This run uses the IHP SG13G2 PDK with a modified .lib file. The gates' delay, capacitance and power values were changed, so the results differ from those of the original IHP SG13G2. The other PDK files (.lef, .gds, wire RC) are unchanged.

==> config.mk <==
export PLATFORM = ihp-sg13g2
export DESIGN_NAME = uart_tx
export DESIGN_NICKNAME = d
export VERILOG_FILES = /design/src/rtl/uart_pkg.sv /design/src/rtl/uart_tx_serializer.sv /design/src/rtl/uart_tx.sv
export SDC_FILE = /design/constraint.sdc
export NUM_CORES = 1
export LEC_CHECK = 0
export ABC_AREA = 1
export CORE_MARGIN = 20
export CORE_UTILIZATION = 35
export CTS_CLUSTER_DIAMETER = 30
export DETAILED_ROUTE_END_ITERATION = 10
export DONT_BUFFER_PORTS = 1
export GPL_TIMING_DRIVEN = 0
export LIB_FILES = /design/modified/sg13g2_stdcell_typ_1p20V_25C.lib
export MAX_ROUTING_LAYER = Metal4
export PLACE_DENSITY = 0.57
export SLEW_MARGIN = 10
export SYNTH_ARGS = -nofsm -noshare
export SYNTH_HDL_FRONTEND = slang
export SYNTH_SLANG_ARGS = --single-unit
==> constraint.sdc <==
create_clock -name CLK -period 3.16 [get_ports CLK]
set_input_delay 0.158 -clock CLK [delete_from_list [all_inputs] [get_ports CLK]]
set_output_delay 0.158 -clock CLK [all_outputs]
set_load 0.03 [all_outputs]
==> src/rtl/uart_pkg.sv <==
// Shared definitions for the UART transmitter: Gray-coded FSM states,
// payload width default and a prescale normalisation helper.
package uart_pkg;

  localparam int DATA_WIDTH_DEF = 8;

  localparam logic [2:0] ST_IDLE   = 3'b000;
  localparam logic [2:0] ST_START  = 3'b001;
  localparam logic [2:0] ST_DATA   = 3'b011;
  localparam logic [2:0] ST_PARITY = 3'b010;
  localparam logic [2:0] ST_STOP   = 3'b110;

  typedef enum logic [2:0] {
    IDLE   = ST_IDLE,
    START  = ST_START,
    DATA   = ST_DATA,
    PARITY = ST_PARITY,
    STOP   = ST_STOP
  } state_t;

  // A latched prescale of zero behaves as one clock per bit.
  function automatic logic [5:0] norm_prescale(input logic [5:0] p);
    return (p == 6'd0) ? 6'd1 : p;
  endfunction

endpackage

==> src/rtl/uart_tx_serializer.sv <==
// Payload shift register and bit counter; LSB leaves first, and the
// bit that follows the current one is exposed so the line can be registered.
module uart_tx_serializer
  import uart_pkg::*;
#(
  parameter int DATA_WIDTH = DATA_WIDTH_DEF
) (
  input  logic                  i_clk,
  input  logic                  i_rst,
  input  logic                  i_load,
  input  logic [DATA_WIDTH-1:0] i_data,
  input  logic                  i_shift,
  output logic                  o_bit,
  output logic                  o_next_bit,
  output logic                  o_last
);

  localparam int CW = (DATA_WIDTH > 1) ? $clog2(DATA_WIDTH) : 1;

  logic [DATA_WIDTH-1:0] r_shift;
  logic [CW-1:0]         r_bcnt;
  logic [DATA_WIDTH-1:0] w_shifted;

  assign w_shifted = r_shift >> 1;

  always_ff @(posedge i_clk or posedge i_rst) begin
    if (i_rst) begin
      r_shift <= '0;
      r_bcnt  <= '0;
    end else if (i_load) begin
      r_shift <= i_data;
      r_bcnt  <= '0;
    end else if (i_shift) begin
      r_shift <= w_shifted;
      r_bcnt  <= r_bcnt + CW'(1);
    end
  end

  assign o_bit      = r_shift[0];
  assign o_next_bit = w_shifted[0];
  assign o_last     = (r_bcnt == CW'(DATA_WIDTH - 1));

endmodule

==> src/rtl/uart_tx.sv <==
// UART transmitter: start bit, LSB-first payload, optional parity, one stop
// bit, each held for a latched prescale of clocks. TX_OUT and Busy are flops.
module uart_tx
  import uart_pkg::*;
#(
  parameter int DATA_WIDTH = DATA_WIDTH_DEF
) (
  input  logic                  CLK,
  input  logic                  RST,
  input  logic [DATA_WIDTH-1:0] P_DATA,
  input  logic                  DATA_VALID,
  input  logic                  PAR_EN,
  input  logic                  PAR_TYP,
  input  logic [5:0]            PRESCALE,
  output logic                  TX_OUT,
  output logic                  Busy,
  output logic [2:0]            o_dbg_state
);

  // Request handshake: DATA_VALID is a one-sided request sampled only while
  // IDLE; the edge that sees it there is the acceptance edge. There is no
  // ready signal and no queueing, so requests seen while Busy are dropped.

  state_t     r_state, w_state_nxt;
  logic [5:0] r_cnt, w_cnt_nxt;
  logic [5:0] r_presc;
  logic       r_par_en;
  logic       r_par_bit;
  logic       r_tx, w_tx_nxt;
  logic       r_busy, w_busy_nxt;
  logic       w_load;
  logic       w_shift;
  logic       w_bit_end;
  logic       w_ser_bit;
  logic       w_ser_next;
  logic       w_ser_last;

  uart_tx_serializer #(
    .DATA_WIDTH (DATA_WIDTH)
  ) u_ser (
    .i_clk      (CLK),
    .i_rst      (RST),
    .i_load     (w_load),
    .i_data     (P_DATA),
    .i_shift    (w_shift),
    .o_bit      (w_ser_bit),
    .o_next_bit (w_ser_next),
    .o_last     (w_ser_last)
  );

  assign w_bit_end = (r_cnt == r_presc - 6'd1);

  always_ff @(posedge CLK or posedge RST) begin
    if (RST) begin
      r_state   <= IDLE;
      r_cnt     <= '0;
      r_presc   <= '0;
      r_par_en  <= 1'b0;
      r_par_bit <= 1'b0;
      r_tx      <= 1'b1;
      r_busy    <= 1'b0;
    end else begin
      r_state <= w_state_nxt;
      r_cnt   <= w_cnt_nxt;
      r_tx    <= w_tx_nxt;
      r_busy  <= w_busy_nxt;
      if (w_load) begin
        r_presc   <= norm_prescale(PRESCALE);
        r_par_en  <= PAR_EN;
        r_par_bit <= (^P_DATA) ^ PAR_TYP;
      end
    end
  end

  // Outputs are computed one edge early so the line and Busy come from flops.
  always_comb begin
    w_state_nxt = r_state;
    w_cnt_nxt   = r_cnt;
    w_tx_nxt    = r_tx;
    w_busy_nxt  = r_busy;
    w_load      = 1'b0;
    w_shift     = 1'b0;
    case (r_state)
      IDLE: begin
        w_tx_nxt   = 1'b1;
        w_busy_nxt = 1'b0;
        w_cnt_nxt  = '0;
        if (DATA_VALID) begin
          w_state_nxt = START;
          w_tx_nxt    = 1'b0;
          w_busy_nxt  = 1'b1;
          w_load      = 1'b1;
        end
      end
      START: begin
        if (w_bit_end) begin
          w_cnt_nxt   = '0;
          w_state_nxt = DATA;
          w_tx_nxt    = w_ser_bit;
        end else begin
          w_cnt_nxt = r_cnt + 6'd1;
        end
      end
      DATA: begin
        if (w_bit_end) begin
          w_cnt_nxt = '0;
          if (!w_ser_last) begin
            w_shift  = 1'b1;
            w_tx_nxt = w_ser_next;
          end else if (r_par_en) begin
            w_state_nxt = PARITY;
            w_tx_nxt    = r_par_bit;
          end else begin
            w_state_nxt = STOP;
            w_tx_nxt    = 1'b1;
          end
        end else begin
          w_cnt_nxt = r_cnt + 6'd1;
        end
      end
      PARITY: begin
        if (w_bit_end) begin
          w_cnt_nxt   = '0;
          w_state_nxt = STOP;
          w_tx_nxt    = 1'b1;
        end else begin
          w_cnt_nxt = r_cnt + 6'd1;
        end
      end
      STOP: begin
        if (w_bit_end) begin
          w_cnt_nxt   = '0;
          w_state_nxt = IDLE;
          w_tx_nxt    = 1'b1;
          w_busy_nxt  = 1'b0;
        end else begin
          w_cnt_nxt = r_cnt + 6'd1;
        end
      end
      default: begin
        w_state_nxt = IDLE;
        w_cnt_nxt   = '0;
        w_tx_nxt    = 1'b1;
        w_busy_nxt  = 1'b0;
      end
    endcase
  end

  assign TX_OUT      = r_tx;
  assign Busy        = r_busy;
  assign o_dbg_state = r_state;

endmodule

==> ihp-sg13g2_excerpts/config.mk <==
# From ihp-sg13g2/config.mk (excerpt)
# The design's config.mk overrides what is set with ?=.
export DONT_USE_CELLS += \
sg13g2_lgcp_1 \
sg13g2_sighold \
sg13g2_slgcp_1 \
sg13g2_dfrbp_2
export MIN_ROUTING_LAYER    ?= Metal2
export MAX_ROUTING_LAYER    ?= Metal5
==> ihp-sg13g2_excerpts/tech.lef <==
# From ihp-sg13g2/lef/sg13g2_tech.lef (excerpt)
LAYER Metal1
  TYPE ROUTING ;
  DIRECTION HORIZONTAL ;
  PITCH 0.42 ;
  WIDTH 0.16 ;
END Metal1
LAYER Metal2
  TYPE ROUTING ;
  DIRECTION VERTICAL ;
  PITCH 0.48 ;
  WIDTH 0.20 ;
END Metal2
LAYER Metal3
  TYPE ROUTING ;
  DIRECTION HORIZONTAL ;
  PITCH 0.42 ;
  WIDTH 0.20 ;
END Metal3
LAYER Metal4
  TYPE ROUTING ;
  DIRECTION VERTICAL ;
  PITCH 0.48 ;
  WIDTH 0.20 ;
END Metal4
LAYER Metal5
  TYPE ROUTING ;
  DIRECTION HORIZONTAL ;
  PITCH 0.42 ;
  WIDTH 0.20 ;
END Metal5
# From ihp-sg13g2/lef/sg13g2_stdcell.lef (excerpt)
SITE CoreSite
  CLASS CORE ;
  SIZE 0.48 BY 3.78 ;
END CoreSite
==> ihp-sg13g2_excerpts/setRC.tcl <==
# From ihp-sg13g2/setRC.tcl (excerpt)
# Resistance in kohm and capacitance in pF, per um of wire. Final timing uses extracted values instead.
set_layer_rc -layer Metal2 -resistance 2.53519E-03 -capacitance 1.69121E-04
set_layer_rc -layer Metal3 -resistance 1.54329E-03 -capacitance 1.82832E-04
set_layer_rc -layer Metal4 -resistance 6.31424E-04 -capacitance 1.66454E-04
set_layer_rc -layer Metal5 -resistance 6.84051E-04 -capacitance 8.57431E-05
set_wire_rc -signal -resistance 2.07259E-03 -capacitance 1.73072E-04
set_wire_rc -clock -resistance 2.48603E-03 -capacitance 1.44812E-04
==> ihp-sg13g2_excerpts/modified/cells.lib <==
/* Modified .lib (not the original IHP SG13G2 values) */
/* Excerpt of the modified library that the flow read. Cells: for some kinds of gate, the type with
   the most total area after synthesis (run 1). It also covers part of the worst setup path after
   synthesis (run 1). Delay tables are given for some arcs of that path, cut to the rows and columns
   near its slews and loads. Of an arc's conditions, only those that set its delay on the path are
   kept. The other tables are samples, cut to their first index points. Everything else is left out.
   */
/* /design/modified/sg13g2_stdcell_typ_1p20V_25C.lib (modified) */
library (sg13g2_stdcell_typ_1p20V_25C) {
  delay_model : table_lookup;
  capacitive_load_unit (1,pf);
  leakage_power_unit : "1pW";
  time_unit : "1ns";
  voltage_unit : "1V";
  input_threshold_pct_fall : 50;
  input_threshold_pct_rise : 50;
  nom_voltage : 1.2;
  output_threshold_pct_fall : 50;
  output_threshold_pct_rise : 50;
  slew_lower_threshold_pct_fall : 20;
  slew_lower_threshold_pct_rise : 20;
  slew_upper_threshold_pct_fall : 80;
  slew_upper_threshold_pct_rise : 80;
  power_lut_template (POWER_7x7ds1) {
    variable_1 : input_transition_time;
    variable_2 : total_output_net_capacitance;
  }
  lu_table_template (TIMING_DELAY_7x7ds1) {
    variable_1 : input_net_transition;
    variable_2 : total_output_net_capacitance;
  }
  power_lut_template (passive_POWER_7x1ds1) {
    variable_1 : input_transition_time;
  }
  cell (sg13g2_a21oi_1) {
    area : 9.072;
    cell_leakage_power : 157.978;
    pin (Y) {
      direction : "output";
      function : "!((A1*A2)+B1)";
      timing () {
        related_pin : "A1";
        timing_sense : negative_unate;
        timing_type : combinational;
        cell_rise (TIMING_DELAY_7x7ds1) {
          index_1 ("0.0186, 0.0966");
          index_2 ("0.001, 0.0234, 0.039");
          values ( \
            "0.0661434, 0.251971, 0.378918", \
            "0.102433, 0.297738, 0.425283" \
          );
        }
      }
    }
    pin (A1) {
      direction : "input";
      capacitance : 0.00295364;
      rise_capacitance : 0.0029262;
      fall_capacitance : 0.00298108;
    }
    pin (A2) {
      direction : "input";
      capacitance : 0.0029885;
      rise_capacitance : 0.0030339;
      fall_capacitance : 0.0029431;
    }
    pin (B1) {
      direction : "input";
      capacitance : 0.00282072;
      rise_capacitance : 0.00288982;
      fall_capacitance : 0.00275163;
    }
  }
  cell (sg13g2_and2_1) {
    area : 9.072;
    cell_leakage_power : 308.246;
    pin (X) {
      direction : "output";
      function : "(A*B)";
      timing () {
        related_pin : "A";
        timing_sense : positive_unate;
        timing_type : combinational;
        cell_rise (TIMING_DELAY_7x7ds1) {
          index_1 ("0.0186, 0.0966");
          index_2 ("0.001, 0.0234, 0.039");
          values ( \
            "0.100772, 0.205325, 0.271753", \
            "0.149701, 0.255732, 0.322045" \
          );
        }
      }
    }
    pin (A) {
      direction : "input";
      capacitance : 0.00203405;
      rise_capacitance : 0.0020355;
      fall_capacitance : 0.00203259;
    }
    pin (B) {
      direction : "input";
      capacitance : 0.0020289;
      rise_capacitance : 0.0020716;
      fall_capacitance : 0.00198619;
    }
  }
  cell (sg13g2_buf_4) {
    area : 14.5152;
    cell_leakage_power : 910.856;
    pin (X) {
      direction : "output";
      function : "A";
      timing () {
        related_pin : "A";
        timing_sense : positive_unate;
        timing_type : combinational;
        cell_rise (TIMING_DELAY_7x7ds1) {
          index_1 ("0.0186, 0.0966, 0.174");
          index_2 ("0.001, 0.0936, 0.156");
          values ( \
            "0.0758231, 0.156725, 0.203829", \
            "0.120441, 0.202609, 0.249467", \
            "0.152014, 0.236827, 0.283505" \
          );
        }
      }
    }
    pin (A) {
      direction : "input";
      capacitance : 0.00403534;
      rise_capacitance : 0.00420653;
      fall_capacitance : 0.00386417;
    }
  }
  cell (sg13g2_dfrbpq_1) {
    area : 48.9888;
    cell_leakage_power : 724.933;
    pin (Q) {
      direction : "output";
      function : "IQ";
      timing () {
        related_pin : "CLK";
        timing_sense : non_unate;
        timing_type : rising_edge;
        cell_rise (TIMING_DELAY_7x7ds1) {
          index_1 ("0.0186, 0.0966");
          index_2 ("0.0234, 0.039, 0.0648");
          values ( \
            "0.237065, 0.283413, 0.360314", \
            "0.277881, 0.324353, 0.400871" \
          );
        }
      }
    }
    pin (CLK) {
      direction : "input";
      capacitance : 0.00229883;
      rise_capacitance : 0.00246456;
      fall_capacitance : 0.00210549;
      internal_power () {
        rise_power (passive_POWER_7x1ds1) {
          index_1 ("0.0186, 0.0966, 0.174");
          values ( \
            "0.0111573, 0.0107671, 0.0107938" \
          );
        }
      }
    }
    pin (D) {
      direction : "input";
      capacitance : 0.00117828;
      rise_capacitance : 0.00116991;
      fall_capacitance : 0.00118667;
    }
    pin (RESET_B) {
      direction : "input";
      capacitance : 0.00422193;
      rise_capacitance : 0.00423017;
      fall_capacitance : 0.00421506;
    }
    ff (IQ,IQN) {
      clear : "RESET_B'";
      clocked_on : "CLK";
      next_state : "D";
    }
  }
  cell (sg13g2_inv_1) {
    area : 5.4432;
    cell_leakage_power : 112.776;
    pin (Y) {
      direction : "output";
      function : "!(A)";
    }
    pin (A) {
      direction : "input";
      capacitance : 0.00237998;
      rise_capacitance : 0.00242294;
      fall_capacitance : 0.00233704;
    }
  }
  cell (sg13g2_inv_2) {
    area : 7.2576;
    pin (Y) {
      direction : "output";
      function : "!(A)";
      timing () {
        related_pin : "A";
        timing_sense : negative_unate;
        timing_type : combinational;
        cell_fall (TIMING_DELAY_7x7ds1) {
          index_1 ("0.174, 0.3294, 0.6408");
          index_2 ("0.001, 0.0468");
          values ( \
            "0.0627248, 0.220737", \
            "0.0787419, 0.294739", \
            "0.100443, 0.404099" \
          );
        }
      }
    }
    pin (A) {
      direction : "input";
      capacitance : 0.00471015;
      rise_capacitance : 0.00479441;
      fall_capacitance : 0.00462588;
    }
  }
  cell (sg13g2_mux2_1) {
    area : 18.144;
    cell_leakage_power : 384.289;
    pin (X) {
      direction : "output";
      function : "(!S*A0)+(S*A1)";
      timing () {
        related_pin : "A0";
        timing_sense : positive_unate;
        timing_type : combinational;
        cell_rise (TIMING_DELAY_7x7ds1) {
          index_1 ("0.0186, 0.0966");
          index_2 ("0.001, 0.0234");
          values ( \
            "0.0832059, 0.157582", \
            "0.120608, 0.195335" \
          );
        }
      }
    }
    pin (A0) {
      direction : "input";
      capacitance : 0.00230786;
      rise_capacitance : 0.0023431;
      fall_capacitance : 0.00227261;
    }
    pin (A1) {
      direction : "input";
      capacitance : 0.00239423;
      rise_capacitance : 0.00242933;
      fall_capacitance : 0.00235913;
    }
    pin (S) {
      direction : "input";
      capacitance : 0.00419176;
      rise_capacitance : 0.00423017;
      fall_capacitance : 0.00415334;
    }
  }
  cell (sg13g2_nand2_1) {
    area : 7.2576;
    cell_leakage_power : 166.553;
    pin (Y) {
      direction : "output";
      function : "!(A*B)";
    }
    pin (A) {
      direction : "input";
      capacitance : 0.00328996;
      rise_capacitance : 0.00333751;
      fall_capacitance : 0.00324241;
    }
    pin (B) {
      direction : "input";
      capacitance : 0.00339506;
      rise_capacitance : 0.00352947;
      fall_capacitance : 0.00326063;
    }
  }
  cell (sg13g2_nand2_2) {
    area : 10.8864;
    pin (Y) {
      direction : "output";
      function : "!(A*B)";
      timing () {
        related_pin : "B";
        timing_sense : negative_unate;
        timing_type : combinational;
        cell_fall (TIMING_DELAY_7x7ds1) {
          index_1 ("0.174, 0.3294");
          index_2 ("0.001, 0.0468, 0.078");
          values ( \
            "0.118113, 0.336844, 0.454167", \
            "0.146021, 0.423347, 0.554752" \
          );
        }
      }
    }
    pin (A) {
      direction : "input";
      capacitance : 0.00637445;
      rise_capacitance : 0.00648001;
      fall_capacitance : 0.00626889;
    }
    pin (B) {
      direction : "input";
      capacitance : 0.00651297;
      rise_capacitance : 0.00678563;
      fall_capacitance : 0.0062403;
    }
  }
  cell (sg13g2_nor2_1) {
    area : 7.2576;
    cell_leakage_power : 222.235;
    pin (Y) {
      direction : "output";
      function : "!(A+B)";
    }
    pin (A) {
      direction : "input";
      capacitance : 0.00294946;
      rise_capacitance : 0.00292181;
      fall_capacitance : 0.0029771;
    }
    pin (B) {
      direction : "input";
      capacitance : 0.00283149;
      rise_capacitance : 0.00290299;
      fall_capacitance : 0.00275998;
    }
  }
  cell (sg13g2_nor3_2) {
    area : 16.3296;
    pin (Y) {
      direction : "output";
      function : "!(A+B+C)";
      timing () {
        related_pin : "B";
        timing_sense : negative_unate;
        timing_type : combinational;
        cell_rise (TIMING_DELAY_7x7ds1) {
          index_1 ("0.0186, 0.0966");
          index_2 ("0.001, 0.0468");
          values ( \
            "0.0821658, 0.342132", \
            "0.113339, 0.37908" \
          );
        }
      }
    }
    pin (A) {
      direction : "input";
      capacitance : 0.0055869;
      rise_capacitance : 0.00552309;
      fall_capacitance : 0.00565071;
    }
    pin (B) {
      direction : "input";
      capacitance : 0.00557925;
      rise_capacitance : 0.00557765;
      fall_capacitance : 0.00558084;
    }
    pin (C) {
      direction : "input";
      capacitance : 0.00540469;
      rise_capacitance : 0.00557086;
      fall_capacitance : 0.00523852;
    }
  }
  cell (sg13g2_o21ai_1) {
    area : 9.072;
    cell_leakage_power : 211.489;
    pin (Y) {
      direction : "output";
      function : "!((A1+A2)*B1)";
      timing () {
        related_pin : "A1";
        timing_sense : negative_unate;
        timing_type : combinational;
        cell_rise (TIMING_DELAY_7x7ds1) {
          index_1 ("0.0186, 0.0966, 0.174");
          index_2 ("0.001, 0.0234, 0.039");
          values ( \
            "0.0594889, 0.199028, 0.294576", \
            "0.08486, 0.227868, 0.323668", \
            "0.101357, 0.252551, 0.348701" \
          );
        }
      }
      internal_power () {
        related_pin : "B1";
        rise_power (POWER_7x7ds1) {
          index_1 ("0.0186, 0.0966");
          index_2 ("0.001, 0.0234, 0.039");
          values ( \
            "0.00208863, 0.002722, 0.0027126", \
            "0.00189948, 0.00243091, 0.00247898" \
          );
        }
      }
    }
    pin (A1) {
      direction : "input";
      capacitance : 0.00364127;
      rise_capacitance : 0.00374131;
      fall_capacitance : 0.00354123;
    }
    pin (A2) {
      direction : "input";
      capacitance : 0.00360785;
      rise_capacitance : 0.00380974;
      fall_capacitance : 0.00340595;
    }
    pin (B1) {
      direction : "input";
      capacitance : 0.0034664;
      rise_capacitance : 0.00356359;
      fall_capacitance : 0.00336921;
    }
  }
  cell (sg13g2_xnor2_1) {
    area : 14.5152;
    cell_leakage_power : 249.302;
    pin (Y) {
      direction : "output";
      function : "!(A^B)";
      timing () {
        related_pin : "B";
        timing_sense : positive_unate;
        timing_type : combinational;
        when : "A";
        cell_rise (TIMING_DELAY_7x7ds1) {
          index_1 ("0.174, 0.3294");
          index_2 ("0.001, 0.0234");
          values ( \
            "0.12898, 0.202358", \
            "0.160943, 0.236968" \
          );
        }
      }
      internal_power () {
        related_pin : "B";
        rise_power (POWER_7x7ds1) {
          index_1 ("0.0186, 0.0966, 0.174");
          index_2 ("0.001, 0.0234, 0.039");
          values ( \
            "0.0139207, 0.0138628, 0.013547", \
            "0.0133306, 0.0136065, 0.0135394", \
            "0.0133403, 0.0136309, 0.0135346" \
          );
        }
      }
    }
    pin (A) {
      direction : "input";
      capacitance : 0.00427256;
      rise_capacitance : 0.00429778;
      fall_capacitance : 0.00424734;
    }
    pin (B) {
      direction : "input";
      capacitance : 0.00386712;
      rise_capacitance : 0.0038833;
      fall_capacitance : 0.00385093;
    }
  }
}
The following results are with the modified .lib, not the original.
# Word-level counts from Yosys, hierarchy flattened
# Index checks and enable logic that the tools add are counted.
classes:
  addsub: 3
  multipliers: 0
  n_div: 0
  n_lt_le_gt_ge: 0
  n_eq_ne: 13
  shifts: 0
  mux: 29
  n_bitwise: 2
  reduce_logical: 10
ops:
  columns: ["operator", "count"]
  rows:
  - ["$mux W3", 9]
  - ["$mux W6", 3]
  - ["$mux W8", 2]
  - ["$pmux W3 S5", 1]
  - ["$mux W1", 12]
  - ["$ne A2 B2 Y1 const B", 6]
  - ["$reduce_xor A8 Y1", 1]
  - ["$add A6 B1 Y6 const B", 1]
  - ["$eq A3 B2 Y1 const B", 2]
  - ["$eq A3 B3 Y1 const B", 2]
  - ["$eq A6 B6 Y1", 1]
  - ["$logic_not A6 Y1", 1]
  - ["$reduce_and A6 Y1", 1]
  - ["$sub A6 B1 Y6 const B", 1]
  - ["$pmux W1 S4", 1]
  - ["$reduce_or A4 Y1", 1]
  - ["$add A3 B1 Y3 const B", 1]
  - ["$eq A3 B1 Y1 const B", 1]
  - ["$logic_not A3 Y1", 1]
  - ["$pmux W1 S3", 1]
  - ["$reduce_and A3 Y1", 1]
  - ["$reduce_or A3 Y1", 1]
  - ["$ne A2 B1 Y1 const B", 1]
  - ["$reduce_and A2 Y1", 1]
  - ["4 further kinds", 4]
word_totals:
  reg_bits: 30
  latch_bits: 0
  ramBits: 0
  romBits: 0
  input_bits: 19
  word_cells: 66
  mem_count: 0

# Longest topological paths before layout
# Gate-level depths: netlist (run 1).
logic_depth:
  ltp_word: 6
  ltp_mapped: 10

# Modules after synthesis
# A second synthesis (run 1) with hierarchy kept.
unflattened:
  hier_cells: 206
  area_unflattened_um2: 3044.5
by_module_without_submodules:
  columns: ["mod", "n_inst", "cells_each", "area_each_um2", "seq_area_each_um2"]
  rows:
  - ["uart_tx", 1, 138, 2008.5, 930.8]
  - ["uart_tx_serializer", 1, 68, 1036.0, 538.9]

# Worst setup path after synthesis (run 1)
# No wires, ideal clock.
synth_path:
  path_kind: "reg-to-reg"
  from: "reg r_state[0] (netlist: o_dbg_state[0])"
  to: "reg u_ser.r_bcnt[0]"
  setup_time_ns: 0.132
  t_arrival_ns: 1.335
  path_slack_ns: 1.693
  stages_incl_launch_ff: 7
  path_buffers: 0
  synth_period_minus_slack_ns: 1.467
  cell_sequence: "dfrbpq_1 > inv_2 > nor3_2 > nand2_2 > nor3_2 > xnor2_1 > nor2_1"
synth_via:
  elab_chain_len: 3
  word_cells_on_any_way: 6
  cone_classes: "1 x eq/ne; 3 x mux; 2 x reduce/logical"
synth_rtl:
  columns: ["element", "line", "source"]
  rows:
  - ["start, declared", "uart_tx.sv:24", "state_t r_state, w_state_nxt;"]
  - ["start signal, assigned", "uart_tx.sv:63", "r_state <= w_state_nxt;"]
  - ["$eq A3 B2 Y1 or $logic_not A3 Y1 (tied branches)", "uart_tx.sv:83", "case (r_state)"]
  - ["$mux W1", "uart_tx.sv:83", null]
  - ["$reduce_bool A2 Y1 (no source line) or $mux W3 (tied branches)", null, null]
  - ["end signal, assigned", "uart_tx_serializer.sv:35", "r_bcnt <= r_bcnt + CW'(1);"]
  - ["end, declared", "uart_tx_serializer.sv:21", "logic [CW-1:0] r_bcnt;"]
# Several ways; a longest one is shown, not always the timed one.
# A chain may end at the register's enable or synchronous reset.

# Final worst setup path (run 1)
layout_path:
  from: "reg r_state[2] (netlist: o_dbg_state[2])"
  to: "reg r_presc[1]"
layout_via:
  elab_chain_len: 2
layout_rtl:
  columns: ["element", "line", "source"]
  rows:
  - ["$logic_not A3 Y1", "uart_tx.sv:83", null]
  - ["$mux W1", "uart_tx.sv:83", null]
  - ["end signal, assigned", "uart_tx.sv:68", "r_presc <= norm_prescale(PRESCALE);"]
  - ["end, declared", "uart_tx.sv:26", "logic [5:0] r_presc;"]
# Every way passes these cells.

# Cells and area after synthesis (run 1), for the excerpt's cell types
synth_cell_usage:
  columns: ["cell_type", "count", "area_um2"]
  rows:
  - ["dfrbpq_1", 30, 1469.7]
  - ["o21ai_1", 48, 435.5]
  - ["xnor2_1", 14, 203.2]
  - ["inv_1", 28, 152.4]
  - ["nor2_1", 21, 152.4]
  - ["nand2_1", 18, 130.6]
  - ["nor3_2", 6, 98.0]
  - ["a21oi_1", 5, 45.4]
  - ["mux2_1", 2, 36.3]
  - ["buf_4", 2, 29.0]
  - ["nand2_2", 2, 21.8]
  - ["inv_2", 2, 14.5]
  - ["and2_1", 1, 9.1]
  - ["other types (12)", 21, 214.0]
  - ["total", 200, 3011.8]

# Worst setup path after synthesis (run 1), arc by arc
# No wires, ideal clock.
synth_path_start:
  path_kind: "reg-to-reg"
  launch_clk_at_ns: 0.0000
synth_path_arcs:
  columns: ["cell_type", "arc", "edges", "input_transition_ns", "output_load_pF", "cell_delay_ns"]
  rows:
  - ["dfrbpq_1", "CLK->Q", "rise->rise", 0.0000, 0.0450, 0.2916]
  - ["inv_2", "A->Y", "rise->fall", 0.2030, 0.0150, 0.1174]
  - ["nor3_2", "B->Y", "fall->rise", 0.0858, 0.0182, 0.2086]
  - ["nand2_2", "B->Y", "rise->fall", 0.1976, 0.0121, 0.1774]
  - ["nor3_2", "A->Y", "fall->rise", 0.1129, 0.0344, 0.3173]
  - ["xnor2_1", "B->Y", "rise->rise", 0.3160, 0.0029, 0.1646]
  - ["nor2_1", "B->Y", "rise->fall", 0.1082, 0.0012, 0.0579]
synth_path_end:
  t_arrival_ns: 1.3348
  t_required_ns: 3.0276
  path_slack_ns: 1.6929

The following results are with the modified .lib, not the original.
==> results of run 1 <==
-- per-layer routing --
layer	vias up	share of wire, %
Metal5	-	0
Metal2	564	52
Metal3	6	48
Metal1	716	-
Metal4	0	0.20
-- critical path: cells and delay by family (launching register included) --
family | cells | cell delay (ns)
buf+inv | 6 | 1.06
simple gates | 3 | 0.53
flops | 1 | 0.31
compound gates | 1 | 0.16
-- cells in the final DEF (no fill, tap or decap), types with 3 or more instances in the layout --
cell and count:
sg13g2_dfrbpq_1 30, sg13g2_a21oi_1 5, sg13g2_xnor2_1 14, sg13g2_nor3_1 3, sg13g2_inv_1 28, sg13g2_nor3_2 6, sg13g2_o21ai_1 48, sg13g2_nand2_1 18
sg13g2_nor2_1 21, sg13g2_nor2b_1 4, sg13g2_buf_1 14, sg13g2_buf_4 11
-- cell families (layout without fill, tap and decap cells) --
family | count (synthesis) | in the layout | synth area share (%)
AND/OR/NAND/NOR | 61 | 61 | 17.9
buffers and inverters | 36 | 58 | 7.71
XOR/XNOR | 16 | 16 | 7.71
AO/OA/AOI/OAI | 55 | 55 | 16.7
flip-flops | 30 | 30 | 48.8
multiplexers | 2 | 2 | 1.20
-- power breakdown --
group          internal (mW)  switching [mW]  total [mW]
Clock                  0.176          0.0900       0.267
Combinational          0.246           0.270       0.516
Sequential             0.731          0.0764       0.807
-- through the flow --
stage / worst slack (ns) / utilization, % / hold WS (ns)
finish: 0.949 / 40.4 / 0.0340
global route: 0.723 / 40.4 / 0.0209
CTS: 0.936 / 40.4 / 0.0219
detailed placement: 0.955 / 38.6 / 0.285
global placement: 1.39 / 37.6 / 0.283
floorplan: 1.69 / - / 0.278
-- registers in the layout, indices dropped and copies added, names as in the netlist --
signal and count:
Busy 1, TX_OUT 1, o_dbg_state 3, r_cnt 6, r_par_bit 1, r_par_en 1, r_presc 6, u_ser.r_bcnt 3
u_ser.r_shift 8
-- worst min-delay path by stage --
stage	from	end	slack, ns	depth (start not counted)
final	PAR_EN	r_par_en	0.03	2
after global routing	PAR_EN	r_par_en	0.02	2
after CTS	PAR_EN	r_par_en	0.02	2
after detailed placement	PAR_EN	r_par_en	0.29	2
after global placement	PAR_EN	r_par_en	0.28	2
after floorplan	PAR_EN	r_par_en	0.28	2
-- layout make-up --
class	count	area, µm²	area share, %
clock buffers	11	145	4.48
flip-flops and latches	30	1470	45.4
inverters	31	178	5.49
multi-input cells	134	1310	40.5
plain buffers	5	54.4	1.68
repair buffers	11	79.8	2.47
==> flow_summary.toml, run 1 <==
[run_status]
status = "completed"

[clock_network]
cts.sinks = 30
cts.htree.levels = 3
cts-root-to-sink-buffers = 2
clkLatencyLatePin_ns = 0.24
post-cts-setup-buffers = 0
cts_root_buffer = "sg13g2_buf_4"
cts.clk_slew.worst_paths_ns = 0.04
post_cts_resize_count = 0
numCtsBuffers = 9
tritoncts_clock_tree = "built"
cts_hold_repair_buffers = 0

[floorplan]
coreArea_um2 = 8010
die_width_um = 133
design.die.area_um2 = 17600
die_y_um = 133
well_tap_count = 0
fp-row-count = 23
start_util_pct = 37.6
ioPinCount = 24

[timing]
setup_total_negative_slack_ns = 0
setup_viol_count_final = 0
timing_worst_slew_pin_value_ns = 0.255
skew_ns = 0.00728
post-route-period-util_pct = 70.0
slew_violations = 0
setup_repair_after_global_routing_missed_its_margin = "false"
drv_fanout = 0
finalHoldViolations = 0
period_minus_slack_ns = 2.21
clock.fmax_ghz = 0.452
maxSlewHeadroom_pct = 89.8

[synthesis]
ys_top_cells_by_count = "sg13g2_o21ai_1 (48), sg13g2_dfrbpq_1 (30), sg13g2_inv_1 (28)"
synth_area_leaders = "sg13g2_dfrbpq_1 (49%), sg13g2_o21ai_1 (14%), sg13g2_xnor2_1 (6.7%), sg13g2_inv_1 (5.1%), sg13g2_nor2_1 (5.1%)"
synth-main-ff-cell = "sg13g2_dfrbpq_1"
synth-warning-count = 1
post-synth-top-count-cell = "sg13g2_o21ai_1"
synth.cell_area_um2 = 3010
share_of_yosys_cell_area_claimed_by_the_top_area_cell_type_pct = 48.8
netlist_instances = 200
yosysTopAreaCell = "sg13g2_dfrbpq_1"
synth_seq_area_share_pct = 48.8
netlist-cell-type-count = 25
synthesis.area_per_instance_um2 = 15.1
syn_nets = 219
register_bit_total_from_synthesis = 30

[power]
power-per-cell-area_nw_per_um2 = 491
design_power_total_mw = 1.59
static_leak_nw = 628
ir_worst_vdd_v = 0.00413

[setup_path]
worst-r2r-setup-slack_ns = 0.95
worstReg2RegStart = "o_dbg_state[2]"
crit_required_ns = 3.25
path_max_fanout = 8
slowest_delay_ns = 0.31
setup.worst_path.end_class = "flip-flop"
path_class = "flip-flop to flip-flop"
critPathLaunchType = "flip-flop"
cp_most_frequent_cell = "sg13g2_buf_1"
worst_setup_path_startpoint = "o_dbg_state[2]"
path_cells = "nor2_1, nand2_1, nor2_1, buf_2, buf_1, buf_4, buf_1, buf_4, buf_1, a21oi_1"
critPathSlowestCell = "sg13g2_dfrbpq_1"
worst_setup_path_endpoint = "r_presc[1]"
rr_endpoint = "r_presc[1]"
worst-r2r-cell-count = 10
crit_arrival_ns = 2.30

[route]
ant_nets = 0
detail_route.drc_violations = 0
viasPerCell = 5.79
routed_wire_length_per_instance_um = 22.8
route.vias.total = 1286
route.metal3.wl_um = 2410
drt_first_iter_violations = 29
drt_pre_antenna_iters = 4
wl_metal2_um = 2630
wl_metal4_um = 10
routed_wl_um = 5060

[final_layout]
n_fill_cell = 533
fraction_of_final_layout_cells_with_drive_strength_greater_than_1_pct = 12.2
final_net_count = 241
number_of_cells_in_the_finished_layout_apart_from_fillers = 222
diodes = 0
finalInstanceArea_um2 = 3240
flow.area_growth_from_synthesis_pct = 7.47

[grt]
metal4_usage_pct = 0
grtUsagemetal2_pct = 9.67
globalRoute.totalOverflow = 0
track_usage_pct = 6.02
globalRoute.busiestLayer = "Metal2"
grt_pass1_vias = 1379
grt_antenna_before_repair = 0
grt_first_pass_wirelength_um = 8110
globalRoutemetal3Util_pct = 7.80
grt_start_max_net_pins = 9

[placement]
total_placed_instance_area_um2 = 3090
post_detail_place_hpwl_um = 3880
gp_routability_congestion = 0.623
numPlacedInstances = 211
number_of_buffer_cells_added_on_primary_ports = 0

[job]
drv.max_cap_violation_count = 0

[worst_hold_path]
timing.hold.worst.class = "primary input to flip-flop"
Power figures use the tool's default switching activity.
==> inputs of run 2 (changes only) <==
--- a/config.mk
+++ b/config.mk
@@ -5,7 +5,7 @@
 export SDC_FILE = /design/constraint.sdc
 export NUM_CORES = 1
 export LEC_CHECK = 0
-export ABC_AREA = 1
+export ABC_AREA = 0
 export CORE_MARGIN = 20
 export CORE_UTILIZATION = 35
 export CTS_CLUSTER_DIAMETER = 30
@@ -14,7 +14,7 @@
 export GPL_TIMING_DRIVEN = 0
 export LIB_FILES = /design/modified/sg13g2_stdcell_typ_1p20V_25C.lib
 export MAX_ROUTING_LAYER = Metal4
-export PLACE_DENSITY = 0.57
+export PLACE_DENSITY = 0.59
 export SLEW_MARGIN = 10
 export SYNTH_ARGS = -nofsm -noshare
 export SYNTH_HDL_FRONTEND = slang
==> constraint.sdc (replaced) <==
create_clock -name CLK -period 2 [get_ports CLK]
set_input_delay 0.1 -clock CLK [delete_from_list [all_inputs] [get_ports CLK]]
set_output_delay 0.1 -clock CLK [all_outputs]
set_load 0.03 [all_outputs]
The following results are with the modified .lib, not the original.
==> run 2 against run 1 <==
Against the previous run:
- setup slack lost 0.74 ns
- routed wire length grew 7.9%
- register-to-register slack lost 0.74 ns
- global-route usage grew 0.40 points
- non-clock buffer count grew 20
- critical path type unchanged
- largest power group unchanged
==> flow_summary.toml, run 2 <==
[run_status]
status = "completed"

[placement]
gp_routability_congestion = 0.630
number_of_buffer_cells_added_on_primary_ports = 0
post_detail_place_hpwl_um = 3840

[setup_path]
path_class = "flip-flop to flip-flop"
path_max_fanout = 8
path_cells = "buf_1, buf_2, nor2_2, nand3_1, buf_1, buf_2, buf_1, buf_2, buf_1, buf_2, o21ai_1"
setup.worst_path.end_class = "flip-flop"
critical_path_cell_count = 11
worstReg2RegStart = "o_dbg_state[0]"
critPathBufInv = 8
slowest_delay_ns = 0.24
worst-r2r-cell-count = 11
rr_endpoint = "u_ser.r_shift[7]"
worst-r2r-setup-slack_ns = 0.21
cp_top_family = "buffers and inverters"
crit_arrival_ns = 1.89
worst_setup_path_startpoint = "o_dbg_state[0]"
crit_required_ns = 2.10
critPathSlowestCell = "sg13g2_dfrbpq_2"
worst_setup_path_endpoint = "u_ser.r_shift[7]"
critPathLaunchType = "flip-flop"

[worst_hold_path]
timing.hold.worst.class = "primary input to flip-flop"

[final_layout]
final_core_util_pct = 44.2
fraction_of_final_layout_cells_with_drive_strength_greater_than_1_pct = 13.1
registers_with_the_most_flip_flops = "u_ser.r_shift (8), r_cnt (6), r_presc (6)"
layout_common_cells = "sg13g2_dfrbpq_1 (27), sg13g2_buf_1 (16), sg13g2_inv_1 (16), sg13g2_nand2_1 (16), sg13g2_dlygate4sd3_1 (15)"
final_net_count = 241
mostFrequentLayoutCell = "sg13g2_dfrbpq_1"
flow.area_growth_from_synthesis_pct = 17.3
largest_register_ff_count = 8
n_fill_cell = 483
diodes = 0
regMostFlops = "u_ser.r_shift"

[route]
drt_first_iter_violations = 119
routed_wire_length_per_instance_um = 24.6
routed_wl_um = 5450
detail_route.drc_violations = 0
viasPerCell = 6.05
drt_pre_antenna_iters = 4
route.vias.total = 1344
ant_nets = 0

[synthesis]
synth_area_leaders = "sg13g2_dfrbpq_1 (48%), sg13g2_mux2_1 (8.4%), sg13g2_xnor2_1 (5.7%), sg13g2_o21ai_1 (3.9%), sg13g2_nand2_1 (3.8%)"
netlist-cell-type-count = 29
netlist_instances = 181
yosysTopAreaCell = "sg13g2_dfrbpq_1"
synth-main-ff-cell = "sg13g2_dfrbpq_1"
synth.cell_area_um2 = 3040
synthesis.area_per_instance_um2 = 16.8
ys_top_cells_by_count = "sg13g2_dfrbpq_1 (30), sg13g2_inv_1 (18), sg13g2_nand2_1 (16)"
share_of_yosys_cell_area_claimed_by_the_top_area_cell_type_pct = 48.4
synth_seq_area_share_pct = 48.4
synth-warning-count = 1
syn_nets = 200
register_bit_total_from_synthesis = 30
post-synth-top-count-cell = "sg13g2_dfrbpq_1"

[grt]
grt_first_pass_wirelength_um = 8780
grt_pass1_vias = 1405
track_usage_pct = 6.42
grt_antenna_before_repair = 0
globalRoute.totalOverflow = 0
grt_start_max_net_pins = 9

[power]
relative_contribution_of_the_clock_network_to_total_power_pct = 32.5
internal_power_mw = 1.12
ir_worst_vdd_v = 0.00266
total_switching_power_mw = 0.153
share_seq_of_total_power_pct = 62.6
power-per-cell-area_nw_per_um2 = 357
comb_power_share_pct = 5.0
design_power_total_mw = 1.27
static_leak_nw = 622
netSwitchingFraction_pct = 12.0

[clock_network]
clkLatencyLatePin_ns = 0.24
tritoncts_clock_tree = "built"
cts.htree.levels = 3
cts-root-to-sink-buffers = 2
cts.clk_slew.worst_paths_ns = 0.04
cts.sinks = 30
numCtsBuffers = 9
cts_root_buffer = "sg13g2_buf_4"

[timing]
setup_total_negative_slack_ns = 0
setup_viol_count_final = 0
drv_fanout = 0
timing_worst_slew_pin_value_ns = 0.326
period_minus_slack_ns = 1.79
skew_ns = 0.00744
maxSlewHeadroom_pct = 87.0
slew_violations = 0
setup_repair_after_global_routing_missed_its_margin = "false"
post-route-period-util_pct = 89.7
clock.fmax_ghz = 0.558
finalHoldViolations = 0

[floorplan]
die_width_um = 133
start_util_pct = 37.7
design.die.area_um2 = 17700
ioPinCount = 24
fp-row-count = 23
well_tap_count = 0
coreArea_um2 = 8050
die_y_um = 133

[job]
drv.max_cap_violation_count = 0
run 2: worst min-delay path by stage:
stage                    from                to  slack (ns)  depth (start not counted)
global route        P_DATA[0]  u_ser.r_shift[0]        0.06                          2
detailed placement  P_DATA[7]  u_ser.r_shift[7]        0.23                          2
floorplan           P_DATA[1]  u_ser.r_shift[1]        0.22                          2
CTS                 P_DATA[5]  u_ser.r_shift[5]       0.008                          2
finish              P_DATA[0]  u_ser.r_shift[0]        0.08                          2
global placement    P_DATA[4]  u_ser.r_shift[4]        0.22                          2
run 2: worst register-to-register path: cells and delay by family (launching register included):
kind / cells / stage delay [ns]
DFF: 1 / 0.24
buffers and inverters: 8 / 1.04
AOI/OAI and AO/OA: 1 / 0.09
and+or+nand+nor: 2 / 0.28
run 2: layout make-up:
cell class	instances	area, µm²	share of cell area, %
clock buffer	11	145	4.07
buffer	6	45.4	1.27
timing repair buffer	30	365	10.2
inverter	18	102	2.85
sequential	30	1480	41.4
multi-input combinational	127	1430	40.2
run 2: per-stage QoR:
| step | worst slack, ns | hold WS, ns | instances | area [µm²] |
|---|---|---|---|---|
| after floorplan | 0.363 | 0.220 | 181 | 3040 |
| after detailed placement | -0.228 | 0.229 | 192 | 3120 |
| final | 0.207 | 0.0807 | 222 | 3560 |
| after global placement | 0.0638 | 0.224 | 181 | 3040 |
| after CTS | 0.00889 | 0.00754 | 216 | 3490 |
| after global routing | 0.0243 | 0.0560 | 222 | 3560 |
run 2: cells by family (layout without fill, tap and decap cells):
logic type      after synthesis  after routing  share of synthesized area (%)
simple gates                 68             68                           20.9
xor+xnor                     17             17                           8.12
compound gates               27             27                           8.90
flops                        30             30                           48.4
buf+inv                      24             65                           4.72
mux                          15             15                           9.01
run 2: layer usage:
layer,vias up,GRT usage [%],routed length (µm)
Metal5,-,-,0
Metal4,0,0,65
Metal1,718,-,-
Metal3,12,7.57,2570
Metal2,614,11.3,2810
run 2: repair_timing:
| item | 4_1_cts | 5_1_grt |
|---|---|---|
| endpoints found under the setup margin | 11 | 13 |
| resized for setup | 6 | 7 |
| hold buffers | 13 | 2 |
| endpoints found under the hold margin | 13 | 2 |
| setup buffers | 0 | 4 |
| pin swaps | 0 | 5 |
run 2: power by group through the flow:
stage / clock network (mW) / logic (mW) / registers (mW)
floorplan: 0 / 0.0287 / 0.805
global placement: 0 / 0.0329 / 0.805
detailed placement: 0 / 0.0363 / 0.804
CTS: 0.423 / 0.0599 / 0.795
global route: 0.450 / 0.0678 / 0.795
finish: 0.413 / 0.0634 / 0.796
